$ cat config.mk
export PLATFORM = asap7
export DESIGN_NAME = common_bus_arb
export DESIGN_NICKNAME = d
export VERILOG_FILES = /design/src/rtl/cpu_bus_pkg.sv /design/src/rtl/bus_arb_pick.sv /design/src/rtl/common_bus_arb.sv
export SDC_FILE = /design/constraint.sdc
export NUM_CORES = 1
export LEC_CHECK = 0
export ABC_AREA = 1
export BUFFER_PORTS_ARGS = -buffer_cell BUFx3_ASAP7_75t_R
export CORE_MARGIN = 2
export CORE_UTILIZATION = 52
export CORNER = TC
export DETAILED_ROUTE_END_ITERATION = 12
export HOLD_SLACK_MARGIN = 2.0
export PLACE_DENSITY = 0.84
export SYNTH_ARGS = -nofsm -noshare
export SYNTH_HDL_FRONTEND = slang
export SYNTH_SLANG_ARGS = --single-unit
$ cat constraint.sdc
# times in ps, capacitances in fF
create_clock -name clk -period 590 [get_ports clk]
set_input_delay 59 -clock clk [delete_from_list [all_inputs] [get_ports clk]]
set_output_delay 59 -clock clk [all_outputs]
set_load 2 [all_outputs]
$ cat src/rtl/cpu_bus_pkg.sv
// cpu_bus_pkg: shared constants and types for the CPU common bus.
// Source codes match the selector encoding of the original hardwired bus mux.
package cpu_bus_pkg;

   localparam int DEF_WIDTH = 16;

   localparam int SRC_AR  = 1;
   localparam int SRC_PC  = 2;
   localparam int SRC_DR  = 3;
   localparam int SRC_AC  = 4;
   localparam int SRC_IR  = 5;
   localparam int SRC_TR  = 6;
   localparam int SRC_MEM = 7;

   typedef enum logic {
      IDLE  = 1'b0,
      OWNED = 1'b1
   } bus_state_e;

endpackage

$ cat src/rtl/bus_arb_pick.sv
// bus_arb_pick: combinational winner selection, scanning upward from rr_ptr with wrap.
// A zero rr_ptr gives plain lowest-index priority.
module bus_arb_pick
   import cpu_bus_pkg::*;
#(
   parameter int N_SRC = 8,
   parameter int IDW   = $clog2(N_SRC)
) (
   input  logic [N_SRC-1:0] req,
   input  logic [N_SRC-1:0] excl,
   input  logic [IDW-1:0]   rr_ptr,
   output logic [N_SRC-1:0] win_onehot,
   output logic [IDW-1:0]   win_idx,
   output logic             win_any
);

   logic [N_SRC-1:0] elig_s;

   assign elig_s = req & ~excl;

   // First eligible requester at or after rr_ptr wins.
   always_comb begin
      logic [IDW-1:0] cand_s;
      win_onehot = '0;
      win_idx    = '0;
      win_any    = 1'b0;
      cand_s     = '0;
      for (int k = 0; k < N_SRC; k++) begin
         cand_s = IDW'((int'(rr_ptr) + k) % N_SRC);
         if (!win_any && elig_s[cand_s]) begin
            win_any            = 1'b1;
            win_idx            = cand_s;
            win_onehot[cand_s] = 1'b1;
         end else begin
            win_any = win_any;
         end
      end
   end

endmodule

$ cat src/rtl/common_bus_arb.sv
// common_bus_arb: registered common-bus multiplexer with request/grant arbitration and bounded lock.
// Define COMMON_BUS_RR_EN for round-robin arbitration; otherwise fixed lowest-index priority.
module common_bus_arb
   import cpu_bus_pkg::*;
#(
   parameter int WIDTH    = DEF_WIDTH,
   parameter int N_SRC    = 8,
   parameter int MAX_HOLD = 4
) (
   input  logic                       clk,
   input  logic                       rst_n,
   input  logic [N_SRC-1:0]           req,
   input  logic [N_SRC-1:0]           lock,
   input  logic [N_SRC*WIDTH-1:0]     src_data,
   output logic [WIDTH-1:0]           bus,
   output logic                       bus_valid,
   output logic [N_SRC-1:0]           grant,
   output logic [$clog2(N_SRC)-1:0]   grant_id,
   output logic                       hold_timeout
);

   localparam int IDW = $clog2(N_SRC);
   localparam int HCW = $clog2(MAX_HOLD + 1);

   bus_state_e       state_r;
   logic [N_SRC-1:0] grant_r;
   logic [IDW-1:0]   owner_r;
   logic [WIDTH-1:0] bus_r;
   logic             bus_valid_r;
   logic             hold_timeout_r;
   logic [HCW-1:0]   hold_cnt_r;

   logic             retain_req_s;
   logic             others_s;
   logic             fire_s;
   logic             retain_s;
   logic [N_SRC-1:0] excl_s;
   logic [IDW-1:0]   rr_ptr_s;
   logic [N_SRC-1:0] win_onehot_s;
   logic [IDW-1:0]   win_idx_s;
   logic             win_any_s;
   logic [IDW-1:0]   sel_idx_s;
   logic [WIDTH-1:0] src_arr_s [N_SRC];

   for (genvar i = 0; i < N_SRC; i++) begin : g_unpack
      assign src_arr_s[i] = src_data[i*WIDTH +: WIDTH];
   end

   // Owner wants to keep the bus; lock is meaningless without req.
   always_comb begin
      if (state_r == OWNED) begin
         retain_req_s = req[owner_r] & lock[owner_r];
      end else begin
         retain_req_s = 1'b0;
      end
   end

   // Hold limit only breaks a lock when somebody else is actually waiting.
   assign others_s  = |(req & ~grant_r);
   assign fire_s    = retain_req_s && (hold_cnt_r == HCW'(MAX_HOLD)) && others_s;
   assign retain_s  = retain_req_s && !fire_s;
   assign excl_s    = fire_s ? grant_r : '0;
   assign sel_idx_s = retain_s ? owner_r : win_idx_s;

   bus_arb_pick #(
      .N_SRC (N_SRC),
      .IDW   (IDW)
   ) u_pick (
      .req        (req),
      .excl       (excl_s),
      .rr_ptr     (rr_ptr_s),
      .win_onehot (win_onehot_s),
      .win_idx    (win_idx_s),
      .win_any    (win_any_s)
   );

`ifdef COMMON_BUS_RR_EN
   logic [IDW-1:0] rr_ptr_r;

   // Round-robin pointer moves just past every newly granted owner.
   always_ff @(posedge clk or negedge rst_n) begin
      if (!rst_n) begin
         rr_ptr_r <= '0;
      end else if (!retain_s && win_any_s) begin
         rr_ptr_r <= (win_idx_s == IDW'(N_SRC - 1)) ? '0 : win_idx_s + IDW'(1);
      end else begin
         rr_ptr_r <= rr_ptr_r;
      end
   end

   assign rr_ptr_s = rr_ptr_r;
`else
   assign rr_ptr_s = '0;
`endif

   // Ownership FSM with registered bus and status outputs.
   always_ff @(posedge clk or negedge rst_n) begin
      if (!rst_n) begin
         state_r        <= IDLE;
         grant_r        <= '0;
         owner_r        <= '0;
         bus_r          <= '0;
         bus_valid_r    <= 1'b0;
         hold_timeout_r <= 1'b0;
         hold_cnt_r     <= '0;
      end else begin
         hold_timeout_r <= fire_s;
         case (state_r)
            IDLE: begin
               if (win_any_s) begin
                  state_r     <= OWNED;
                  grant_r     <= win_onehot_s;
                  owner_r     <= win_idx_s;
                  bus_r       <= src_arr_s[sel_idx_s];
                  bus_valid_r <= 1'b1;
                  hold_cnt_r  <= '0;
               end else begin
                  state_r     <= IDLE;
                  grant_r     <= '0;
                  bus_valid_r <= 1'b0;
                  hold_cnt_r  <= '0;
               end
            end
            OWNED: begin
               if (retain_s) begin
                  bus_r <= src_arr_s[sel_idx_s];
                  if (hold_cnt_r != HCW'(MAX_HOLD)) begin
                     hold_cnt_r <= hold_cnt_r + HCW'(1);
                  end else begin
                     hold_cnt_r <= hold_cnt_r;
                  end
               end else if (win_any_s) begin
                  // Hand over on the same edge, no idle bubble.
                  state_r     <= OWNED;
                  grant_r     <= win_onehot_s;
                  owner_r     <= win_idx_s;
                  bus_r       <= src_arr_s[sel_idx_s];
                  bus_valid_r <= 1'b1;
                  hold_cnt_r  <= '0;
               end else begin
                  state_r     <= IDLE;
                  grant_r     <= '0;
                  bus_valid_r <= 1'b0;
                  hold_cnt_r  <= '0;
               end
            end
            default: begin
               state_r     <= IDLE;
               grant_r     <= '0;
               bus_valid_r <= 1'b0;
               hold_cnt_r  <= '0;
            end
         endcase
      end
   end

   assign bus          = bus_r;
   assign bus_valid    = bus_valid_r;
   assign grant        = grant_r;
   assign grant_id     = owner_r;
   assign hold_timeout = hold_timeout_r;

endmodule

# [Yosys cells after proc, flatten, opt, wreduce, memory -nomap -nowiden]
# Cells that the tools add are included.
# Widths: inputs -> output; s select.
[word_totals] out_inout_bits=29 register_bits=33 input_bits=146
[classes] n_eq_ne=4 reduce_logical=19 add_sub_neg=1 order_cmp=2 muxes=50 bitwise_logic=7
[ops] op="$mux 16" n=4
[ops] op="$bmux 16 s3" n=1
[ops] op="$mux 8" n=4
[ops] op="$pmux 16 s2" n=1
[ops] op="$mux 3" n=10
[ops] op="$and 8x8->8" n=2
[ops] op="$mux 1" n=16
[ops] op="$not 8->8" n=2
[ops] op="$pmux 8 s2" n=1
[ops] op="$pmux 3 s2" n=2
[ops] op="$logic_and 1x1->1" n=10
[ops] op="$logic_not 1->1" n=8
[ops] op="$reduce_or 8->1" n=1
[ops] op="$mux 7" n=1
[ops] op="$bmux 1 s3" n=2
[ops] op="$mux 2" n=3
[ops] op="$mux 6" n=1
[ops] op="$mux 5" n=1
[ops] op="$ge 4x4->1 const B" n=1
[ops] op="$lt 3x4->1 const B" n=1
[ops] op="$mux 4" n=1
[ops] op="$not 3->4" n=1
[ops] op="$pmux 1 s2" n=2
[ops] op="$add 3x1->3 const B" n=1
[ops] op="other kinds (6)" n=6

# [Depth between registers and ports, before layout]
# Gate-level depths: netlist (run 1).
[logic_depth] ltp_word=39 depth_mapped=22 mapped_depth_nobuf=19

# [By module]
# From an unflattened synthesis (run 1), not the netlist that was laid out.
[hier_totals] hier_cells=755 hier_area_um2=86.357
[by_module_without_submodules] module="common_bus_arb" instances=1 area_per_inst_um2=53.100 cells_each=447 seq_area_each_um2=12.510
[by_module_without_submodules] module="bus_arb_pick" instances=1 area_per_inst_um2=33.257 cells_each=308 seq_area_each_um2=0.000

# [Least setup slack after synthesis (run 1)]
# No wires, ideal clock.
[synth_path] kind="register -> register" start="register owner_r[0] (netlist: grant_id[0])" end="register bus_r[0] (netlist: bus[0])" setup_slack_ps=95.7 path_stages_with_launch=23 t_arrival_ps=471.3 required_ps=567.0 path_buffers=3 path_cell_list="DFFASRHQNx1 BUFx4f INVx4 NAND2x1 OAI21x1 NOR2x1 INVx1 NAND2x1 AOI21x1 NAND2x2 AOI21x1 NAND3x1 NOR3x1 INVx1 AOI21x1 INVx1 AOI22x1 BUFx4f INVx4 BUFx4f AOI21x1 OAI21x1 AOI21x1"
[synth_between] elab_chain_len=39 elab_cells_between_ends=50
[synth_lines] item="from (decl)" line="common_bus_arb.sv:27" text="logic [IDW-1:0] owner_r;"
[synth_lines] item="from (signal assigned)" line="common_bus_arb.sv:113" text="owner_r <= win_idx_s;"
[synth_lines] item="from (signal assigned)" line="common_bus_arb.sv:136" text="owner_r <= win_idx_s;"
[synth_lines] item="$bmux 1 s3" line="common_bus_arb.sv:52" text="retain_req_s = req[owner_r] & lock[owner_r];"
[synth_lines] item="$mux 1 (implied by the code)" line="common_bus_arb.sv:52"
[synth_lines] item="$and 1x1->1" line="common_bus_arb.sv:52"
[synth_lines] item="$mux 1" line="common_bus_arb.sv:51" text="if (state_r == OWNED) begin"
[synth_lines] item="$logic_and 1x1->1 (2 in series)" line="common_bus_arb.sv:60" text="assign fire_s = retain_req_s && (hold_cnt_r == HCW'(MAX_HOLD)) && others_s;"
[synth_lines] item="$mux 8" line="common_bus_arb.sv:62" text="assign excl_s = fire_s ? grant_r : '0;"
[synth_lines] item="$not 8->8" line="bus_arb_pick.sv:19" text="assign elig_s = req & ~excl;"
[synth_lines] item="$and 8x8->8" line="bus_arb_pick.sv:19"
[synth_lines] item="[... 21 more ...]"
[synth_lines] item="$mux 3" line="bus_arb_pick.sv:30" text="if (!win_any && elig_s[cand_s]) begin"
[synth_lines] item="$mux 3" line="common_bus_arb.sv:63" text="assign sel_idx_s = retain_s ? owner_r : win_idx_s;"
[synth_lines] item="$not 3->4 (implied by the code)" line="common_bus_arb.sv:114, common_bus_arb.sv:126, common_bus_arb.sv:137"
[synth_lines] item="$bmux 16 s3" line="common_bus_arb.sv:114, common_bus_arb.sv:126, common_bus_arb.sv:137"
[synth_lines] item="$mux 16 (implied by the code) (2 in series)" line="common_bus_arb.sv:114, common_bus_arb.sv:126, common_bus_arb.sv:137"
[synth_lines] item="$mux 16" line="common_bus_arb.sv:110, common_bus_arb.sv:132"
[synth_lines] item="$mux 16" line="common_bus_arb.sv:125" text="if (retain_s) begin"
[synth_lines] item="$pmux 16 s2 *" line="common_bus_arb.sv:108" text="case (state_r)"
[synth_lines] item="to (signal assigned)" line="common_bus_arb.sv:114" text="bus_r <= src_arr_s[sel_idx_s];"
[synth_lines] item="to (signal assigned)" line="common_bus_arb.sv:126" text="bus_r <= src_arr_s[sel_idx_s];"
[synth_lines] item="to (signal assigned)" line="common_bus_arb.sv:137" text="bus_r <= src_arr_s[sel_idx_s];"
[synth_lines] item="to (decl)" line="common_bus_arb.sv:28" text="logic [WIDTH-1:0] bus_r;"
# Mark *: on every way between the ends. The rest lies on a longest branch, timed or not. The select of a mux whose other input is x is not followed.
# A chain may end at the register's enable or synchronous reset.

# [Worst setup path after layout (run 1)]
[layout_path] start="register owner_r[0] (netlist: grant_id[0])" end="register bus_r[2] (netlist: bus[2])"
# Same word-level chain as after synthesis.

==> results of run 1 <==
==> final cells by class <==
cell class                 count  area share
clock buffer                   8      0.0136
inverter                     100      0.0579
multi-input combinational    378       0.506
sequential                    33       0.160
tap                           78      0.0291
tie                           33      0.0185
timing repair buffer         187       0.215
==> worst max-delay path, delay by kind of cell (launching register included) <==
kind	cells	cell delay, ps
flip-flops	1	77
AND/OR/NAND/NOR	7	182
buffers and inverters	3	94
AO/OA/AOI/OAI	8	171
==> metrics by stage <==
stage | utilization | setup slack [ps]
after floorplan | - | 95.7
after global placement | 0.686 | 40.3
after detailed placement | 0.686 | 24.5
after CTS | 0.696 | 23.2
after global routing | 0.697 | 12.6
final | 0.697 | 34.4
==> worst max-delay path by stage <==
| stage | slack, ps | cells past startpoint | endpoint | startpoint |
|---|---|---|---|---|
| 6_report | 34 | 18 | bus[2] | grant_id[0] |
| 5_1_grt | 13 | 18 | bus[2] | grant_id[0] |
| 4_1_cts | 23 | 19 | bus[2] | grant_id[0] |
| 3_5_place_dp | 25 | 19 | bus[2] | grant_id[0] |
| 3_3_place_gp | 40 | 19 | bus[2] | grant_id[0] |
| 2_1_floorplan | 96 | 22 | bus[0] | grant_id[0] |
==> what timing repair did <==
item	in CTS	in global routing
resized for setup	0	0
hold endpoints to repair	0	0
setup buffers	0	1
endpoints found under the setup margin	0	8
==> layout by cell type (no fill, tap or decap) <==
cell	netlist	routed
DFFASRHQNx1	33	33
OA211x2	1	1
BUFx8	0	2
TIEHIx1	1	33
NAND3x1	7	7
BUFx3	13	180
AO21x1	14	14
INVx1	96	96
NOR2x1	33	33
INVx4	2	2
OAI21x1	93	93
OA21x2	2	2
AND2x2	41	41
NAND2x1	72	72
XNOR2x2	1	1
NAND2x2	1	1
AOI21x1	96	96
BUFx6f	0	7
AOI22x1	1	1
OR4x1	2	2
AND3x1	12	12
BUFx10	0	1
BUFx4	0	5
INVx3	2	2
NOR3x1	2	2
==> sequential cells by signal, indices dropped and copies added, names as in the netlist <==
signal	cells
bus	16
grant	8
grant_id	3
hold_cnt_r	3
bus_valid	1
hold_timeout	1
state_r	1
==> cells in the mapped netlist (all sizes together) <==
cell type / count
INV: 100
AOI21: 96
OAI21: 93
NAND2: 73
AND2: 41
BUF: 35
DFFASRHQN: 33
NOR2: 33
AO21: 14
AND3: 12
NAND3: 7
NOR3: 2
OA21: 2
OR4: 2
AOI22: 1
OA211: 1
TIEHI: 1
XNOR2: 1
==> metal layers <==
layer / global-route usage / vias up / wire, um
M7: 0.00160 / - / 2
M6: 0.000283 / 2 / 0
M5: 0.0668 / 2 / 206
M4: 0.0439 / 134 / 218
M3: 0.183 / 412 / 786
M2: 0.191 / 2764 / 539
M1: - / 2087 / -
==> power by group through the flow <==
stage,sequential [uW],combinational (uW),clock [uW]
detailed placement,118,496,0
CTS,116,497,56.8
global route,116,527,59.5
floorplan,111,413,0
global placement,117,491,0
finish,114,503,56.7
==> logic make-up after synthesis <==
group           Yosys count
compound gates          207
flops                    33
simple gates            170
xor+xnor                  1
buf+inv                 135
other cells               1
==> results by group, run 1 <==
Drt
  – Routed wire length: 1750 um
  – First DRT Iteration DRCs: 70
  – Vias/cell: 6.61
  – WL per Instance: 2.14 um
  – TritonRoute pass-1 iters: 4
  – DRT antenna net count: 0
  – Post-route DRC: 0
  – Via count: 5,401

Cells and area
  – Final instance area: 78.1 um2
  – Area delta synth->final: 31.2%
  – Diodes inserted: 0
  – Multi-input logic area: 39.5 um2
  – Final #Nets: 884
  – FF/Latch Area: 12.5 um2
  – Filler instances: 630
  – Share of cells above drive strength 1: 0.332
  – Final non-filler cell total: 817

Timing
  – Relative slew slack: 0.483
  – Max Slew Vio Count: 0
  – Final Hold Slack: 13.5 ps
  – Clock skew: 3.85 ps
  – Final setup fails: 0
  – Worst-margin pin slew: 166 ps
  – RSZ-0062 raised after global routing: no
  – Post-route setup TNS: 0 ps
  – Min Tclk post-route: 556 ps
  – Final worst path period share: 0.942
  – Hold Vio Cnt, Final: 0
  – Peak Freq: 1.80 GHz

Floorplanning
  – Rows: 39
  – Die area: 216 um2
  – I/O Pins: 175
  – Starting density of the core: 0.531
  – Die Ht: 14.7 um
  – Placeable Area: 112 um2
  – Die width: 14.7 um

Yosys
  – Largest family of logic cells by synthesized area: compound AO/OA/AOI/OAI gates
  – Synth Instances: 547
  – Largest cells by area after synthesis: DFFASRHQNx1 (21%), AOI21x1 (19%), OAI21x1 (18%), NAND2x1 (11%), INVx1 (7.1%)
  – Area share of fa/ha/maj cells after synthesis: 0
  – Compound-gate portion of the synthesized area: 0.399
  – Synth top area share: 0.210
  – Yosys cell types: 23
  – Sequential fraction of the synthesis area: 0.210
  – Area leader, netlist: DFFASRHQNx1
  – Synth warn: 1
  – Post-Syn Area: 59.5 um2
  – #FFs+latches synth: 33
  – Avg Cell Area, Syn: 0.109 um2
  – Xor/xnor share of the synthesized area: 0.00270
  – Area share of and/or/nand/nor cells after synthesis: 0.262

Clocking
  – CTS clk-pin slew, worst paths: 21 ps
  – CTS H-tree lvls: 2
  – CTS tree: built
  – CTS buffer count: 5
  – Clock sink total: 33
  – Max clock buf depth: 2
  – Hold buffer count at cts: 0
  – Clock root cell: BUFx4
  – Clock Latency Late Sink: 56 ps

Setup path
  – Worst Path Required: 627 ps
  – RR Endpoint: bus[2]
  – Worst R2R Start: grant_id[0]
  – Worst setup SP type: flop
  – Reg2reg setup slack: 34 ps
  – Critical-path cell list: BUFx6f > AND3x1 > NOR2x1 > INVx1 > NAND2x1 > AOI21x1 > NAND2x2 > AOI21x1 > NAND3x1 > NOR3x1 > AOI21x1 > OAI21x1 > AOI21x1 > BUFx6f > NOR2x1 > OAI21x1 > AOI21x1 > AOI21x1
  – Reg2Reg Depth: 18
  – CP endpoint kind: flop
  – Top cell by count, worst path: AOI21x1
  – Crit path kind: flop to flop
  – Maximum fanout along the worst path: 46
  – Critical-path top delay cell: DFFASRHQNx1
  – Crit-path max cell delay: 77 ps
  – Worst Path Arrival: 593 ps

Pwr
  – Worst vdd ir: 4.25 mV
  – Sw Ratio: 0.524
  – Switching Power: 353 uW
  – Share of power burned in combinational logic: 0.746
  – Power Density: 8630 mW/mm2
  – Clock share of power: 0.084
  – Part of the power in registers: 0.170
  – P_int: 321 uW
  – Total power: 674 uW
  – Leak Pwr: 0.0639 uW

Place
  – Port bufs: 174
  – Dpl cells: 808
  – DP Area: 76.9 um2
  – Final HPWL DP: 1480 um
  – Placer Congestion: 0.604

Global routing
  – Largest net degree at the start of global routing: 49
  – Gr ovfl total: 0
  – Vias in the first global route: 5,288
  – Global-route wire length before repair: 2730 um
  – GRT Util Overall: 0.0982

Hold path
  – Hold Crit Class: primary input to asynchronous set/reset pin

Job
  – Max_cap viols: 0

Status
  – Outcome: complete, no violations
Power figures use the tool's default switching activity.
==> run 2: changes to the inputs <==
--- a/config.mk
+++ b/config.mk
@@ -12,6 +12,7 @@
 export CORNER = TC
 export DETAILED_ROUTE_END_ITERATION = 12
 export HOLD_SLACK_MARGIN = 2.0
+export MAX_ROUTING_LAYER = M5
 export PLACE_DENSITY = 0.84
 export SYNTH_ARGS = -nofsm -noshare
 export SYNTH_HDL_FRONTEND = slang
==> run 2 against run 1 <==
Net effect: critical path depth unchanged; via count is 0.94% lower; utilization hardly changed; die area stayed put; global-route usage is 3.0 points higher; sequential power about the same; clock power about the same; worst hold slack better by 0.093 ps; total power down 0.40%; routed wire length down 0.34%; critical endpoint unchanged; largest cell class unchanged.
==> results by group, run 2 (same netlist as run 1, synthesis figures left out) <==
Status
  – Outcome: complete, no violations

Floorplanning
  – Placeable Area: 112 um2
  – Die width: 14.7 um
  – Die Ht: 14.7 um
  – Die area: 216 um2
  – Starting density of the core: 0.531
  – Rows: 39
  – I/O Pins: 175

Cells and area
  – Area delta synth->final: 31.2%
  – Fin util: 0.697
  – Commonest non-fill, non-tap cells in the layout: BUFx3 (181), INVx1 (96), AOI21x1 (96)
  – Share of cells above drive strength 1: 0.332
  – Diodes inserted: 0
  – Max reg flops: 16
  – Final instance area: 78.1 um2
  – Filler instances: 604
  – Commonest non-fill, non-tap cell in the layout: BUFx3
  – Final #Nets: 884

Place
  – DP Area: 76.9 um2
  – Final HPWL DP: 1490 um
  – Port bufs: 174
  – Placer Congestion: 0.687

Global routing
  – Largest net degree at the start of global routing: 49
  – Vias in the first global route: 5,323
  – Global-route wire length before repair: 2710 um
  – GRT Util Overall: 0.128
  – Gr ovfl total: 0

Drt
  – TritonRoute pass-1 iters: 4
  – Routed wire length: 1750 um
  – Post-route DRC: 0
  – First DRT Iteration DRCs: 79
  – Vias/cell: 6.55
  – WL per Instance: 2.14 um
  – Via count: 5,350
  – DRT antenna net count: 0

Pwr
  – Leak Pwr: 0.0638 uW
  – Power Density: 8600 mW/mm2
  – Worst vdd ir: 4.63 mV

Setup path
  – Worst Path Required: 628 ps
  – CP endpoint: bus[2]
  – Maximum fanout along the worst path: 46
  – Worst Path Arrival: 604 ps
  – Reg2reg setup slack: 24 ps
  – Crit path from: grant_id[0]
  – Reg2Reg Depth: 18
  – Crit path kind: flop to flop
  – Worst R2R Start: grant_id[0]
  – Worst setup SP type: flop
  – CP endpoint kind: flop
  – RR Endpoint: bus[2]

Hold path
  – Hold Crit Class: primary input to asynchronous set/reset pin

Clocking
  – Clock Latency Late Sink: 55 ps
  – Hold buffer count at cts: 0
  – Clock sink total: 33
  – Clock root cell: BUFx4
  – CTS buffer count: 5
  – CTS tree: built
  – Max clock buf depth: 2
  – CTS clk-pin slew, worst paths: 22 ps
  – CTS H-tree lvls: 2

Timing
  – Final Hold Slack: 13.6 ps
  – Post-route setup TNS: 0 ps
  – Relative slew slack: 0.615
  – Peak Freq: 1.77 GHz
  – Final worst path period share: 0.959
  – Max Slew Vio Count: 0
  – Hold Vio Cnt, Final: 0
  – Worst-margin pin slew: 123 ps
  – Min Tclk post-route: 566 ps
  – RSZ-0062 raised after global routing: no
  – Final setup fails: 0
  – Clock skew: 3.55 ps

Job
  – Max_cap viols: 0
run 2: cell type report:
class                           count  area (um2)  area share
Timing Repair Buffer              187        16.7       0.214
Tap cell                           78        2.27      0.0291
Sequential cell                    33        12.5       0.160
Multi-Input combinational cell    378        39.5       0.506
Tie cell                           33        1.44      0.0185
Clock buffer                        8        1.06      0.0136
Inverter                          100        4.52      0.0579
run 2: worst min path at each step:
| stage | to | depth (start not counted) | startpoint | slack (ps) |
|---|---|---|---|---|
| 3_5_place_dp | bus_valid | 2 | bus_valid | 71 |
| 2_1_floorplan | bus[0] | 0 | rst_n | 38 |
| 4_1_cts | grant[1] | 1 | rst_n | 14 |
| 3_3_place_gp | bus_valid | 2 | bus_valid | 71 |
| 6_report | grant_id[0] | 1 | rst_n | 14 |
| 5_1_grt | grant_id[0] | 1 | rst_n | 14 |
run 2: power breakdown:
part	switching, uW	internal, uW
combinational	312	188
sequential	16.7	98.1
clock	22.8	33.6
run 2: routing by layer:
metal / track usage / routed length [um]
M2: 0.199 / 559
M3: 0.173 / 748
M4: 0.0385 / 204
M5: 0.0776 / 232
M6: - / 0
M7: - / 0
run 2: metrics by stage:
stage | power, uW | worst slack, ps | cells
CTS | 670 | 25.8 | 816
finish | 671 | 24.1 | 817
global route | 702 | 1.72 | 817
detailed placement | 614 | 24.0 | 808
floorplan | 524 | 95.7 | 579
global placement | 608 | 40.1 | 808
run 2: timing repair:
item,CTS,global route
gates resized for setup,0,1
setup buffers,0,1
setup endpoints to repair,0,6
run 2: worst max-delay path: stages (launching register included):
cell and delay, ps:
DFFASRHQNx1 84, BUFx3 34, AND3x1 21, INVx1 12
AOI21x1 12, NAND2x1 15, AOI21x1 33, NAND2x2 38
AOI21x1 22, NAND3x1 34, NOR3x1 32, AOI21x1 26
OAI21x1 16, AOI21x1 20, BUFx8 50, NOR2x1 24
OAI21x1 18, AOI21x1 19, AOI21x1 17
==> run 3: changes to the inputs <==
--- a/config.mk
+++ b/config.mk
@@ -6,8 +6,8 @@
 export NUM_CORES = 1
 export LEC_CHECK = 0
 export ABC_AREA = 1
+export ABC_CLOCK_PERIOD_IN_PS = 590
 export BUFFER_PORTS_ARGS = -buffer_cell BUFx3_ASAP7_75t_R
-export CORE_MARGIN = 2
 export CORE_UTILIZATION = 52
 export CORNER = TC
 export DETAILED_ROUTE_END_ITERATION = 12
==> run 3 against run 2 <==
Net effect: non-clock buffer count increased by 3; setup slack improved by 11 ps; count of clock-buffer cells in the layout decreased by 2; final cell count increased by 0.12%; total power decreased by 1.3%; register-to-register slack improved by 11 ps; maximum frequency increased by 1.9%; clock power decreased by 23%; clock skew decreased by 0.52 ps; global-route usage increased by 3.0 points; design area decreased by 0.30%.
==> results by group, run 3 (same netlist as run 1, synthesis figures left out) <==
Setup path
  – Worst Path Required: 626 ps
  – Critical path depth: 19
  – Top cell by count, worst path: AOI21x1
  – Critical-path cell list: INVx4 > NAND2x1 > OAI21x1 > NOR2x1 > INVx1 > NAND2x1 > AOI21x1 > NAND2x2 > AOI21x1 > NAND3x1 > NOR3x1 > NAND3x1 > OAI21x1 > AOI21x1 > BUFx3 > NOR2x1 > OAI21x1 > AOI21x1 > AOI21x1
  – Worst setup SP type: flop
  – Maximum fanout along the worst path: 21
  – Crit path kind: flop to flop
  – Reg2reg setup slack: 35 ps
  – Worst Path Arrival: 592 ps
  – Crit-path max cell delay: 93 ps
  – CP endpoint kind: flop
  – Reg2Reg Depth: 19
  – CP bufs+invs: 3
  – Critical-path top delay cell: DFFASRHQNx1
  – Largest delay share family, worst path: simple AND/OR/NAND/NOR gates

Timing
  – Peak Freq: 1.80 GHz
  – Hold Vio Cnt, Final: 0
  – Final setup fails: 0
  – RSZ-0062 raised after global routing: no
  – Post-route setup TNS: 0 ps
  – Min Tclk post-route: 555 ps
  – Max Slew Vio Count: 0
  – Clock skew: 3.03 ps
  – Final worst path period share: 0.941
  – Worst-margin pin slew: 218 ps
  – Relative slew slack: 0.319

Clocking
  – Post-CTS setup repair buffer count: 0
  – Clock Latency Late Sink: 54 ps
  – Resize count post-CTS: 0
  – Clock root cell: BUFx4
  – CTS clk-pin slew, worst paths: 20 ps
  – CTS buffer count: 5
  – CTS tree: built
  – Clock sink total: 33
  – CTS H-tree lvls: 2
  – Hold buffer count at cts: 0
  – Max clock buf depth: 2

Cells and area
  – Diodes inserted: 0
  – Share of cells above drive strength 1: 0.332
  – Commonest non-fill, non-tap cell in the layout: BUFx3
  – Final non-filler cell total: 818
  – Commonest non-fill, non-tap cells in the layout: BUFx3 (186), INVx1 (96), AOI21x1 (96)
  – Area delta synth->final: 30.8%
  – Max reg flops: 16
  – Final #Nets: 887
  – Filler instances: 622

Floorplanning
  – Die area: 161 um2
  – Starting density of the core: 0.531
  – Die width: 12.7 um
  – Die Ht: 12.7 um
  – I/O Pins: 175
  – Rows: 39
  – Placeable Area: 112 um2

Drt
  – TritonRoute pass-1 iters: 4
  – Vias/cell: 6.50
  – Via count: 5,320
  – DRT antenna net count: 0
  – Post-route DRC: 0
  – First DRT Iteration DRCs: 109
  – Routed wire length: 1580 um
  – WL per Instance: 1.94 um

Pwr
  – Leak Pwr: 0.0633 uW
  – Worst vdd ir: 3.69 mV
  – Power Density: 8510 mW/mm2

Place
  – Dpl cells: 812
  – Placer Congestion: 0.672
  – Port bufs: 174
  – Final HPWL DP: 1350 um

Hold path
  – Hold Crit Class: primary input to asynchronous set/reset pin

Global routing
  – Gr ovfl total: 0
  – GRT Util Overall: 0.158
  – Vias in the first global route: 5,353
  – Global-route wire length before repair: 2570 um
  – Largest net degree at the start of global routing: 49

Status
  – Outcome: complete, no violations

Job
  – Max_cap viols: 0
## run 3: worst register-to-register path: stages, from the launching register on
cell and delay, ps:
DFFASRHQNx1 93, INVx4 25, NAND2x1 18, OAI21x1 13, NOR2x1 17, INVx1 12
NAND2x1 15, AOI21x1 18, NAND2x2 28, AOI21x1 22, NAND3x1 34, NOR3x1 33
NAND3x1 28, OAI21x1 15, AOI21x1 30, BUFx3 59, NOR2x1 29, OAI21x1 20
AOI21x1 15, AOI21x1 14
## run 3: final timing paths
check                         startpoint            to
setup / recovery             grant_id[0]       bus[15]
hold / removal                     rst_n  hold_timeout
setup reg to reg             grant_id[0]       bus[15]
hold reg to reg                   bus[7]        bus[7]
max in group asynchronous          rst_n       bus[15]
min in group clk           src_data[112]        bus[0]
## run 3: area by class of cell
type | count | area, um2 | share of cell area
clock buffers | 6 | 0.714 | 0.00918
inverters | 100 | 4.52 | 0.0581
multi-input cells | 378 | 39.5 | 0.508
flip-flops and latches | 33 | 12.5 | 0.161
well taps | 78 | 2.27 | 0.0292
tie cells | 33 | 1.44 | 0.0185
repair buffers | 190 | 16.9 | 0.217
## run 3: power by group
part	leakage (uW)	switching [uW]	internal, uW
combinational	0.0568	312	191
sequential	0.00560	18.1	98.2
clock	0.000904	21.2	22.4
total	0.0633	351	312
## run 3: layer usage
metal	routed length (um)	global-route usage
M5	134	0.0623
M2	518	0.257
M4	178	0.0359
M6	0	-
M7	0	-
M3	751	0.240
## run 3: through the flow
step / hold slack, ps / setup WS (ps) / utilization / total power (uW) / cell area (um2)
6_report: 13.0 / 34.8 / 0.695 / 663 / 77.8
5_1_grt: 13.2 / 12.5 / 0.695 / 690 / 77.8
4_1_cts: 16.1 / 40.4 / 0.695 / 661 / 77.8
3_5_place_dp: 71.0 / 43.2 / 0.688 / 618 / 77.1
3_3_place_gp: 70.5 / 63.1 / 0.688 / 611 / 77.1
2_1_floorplan: 37.8 / 95.7 / - / 524 / 60.9
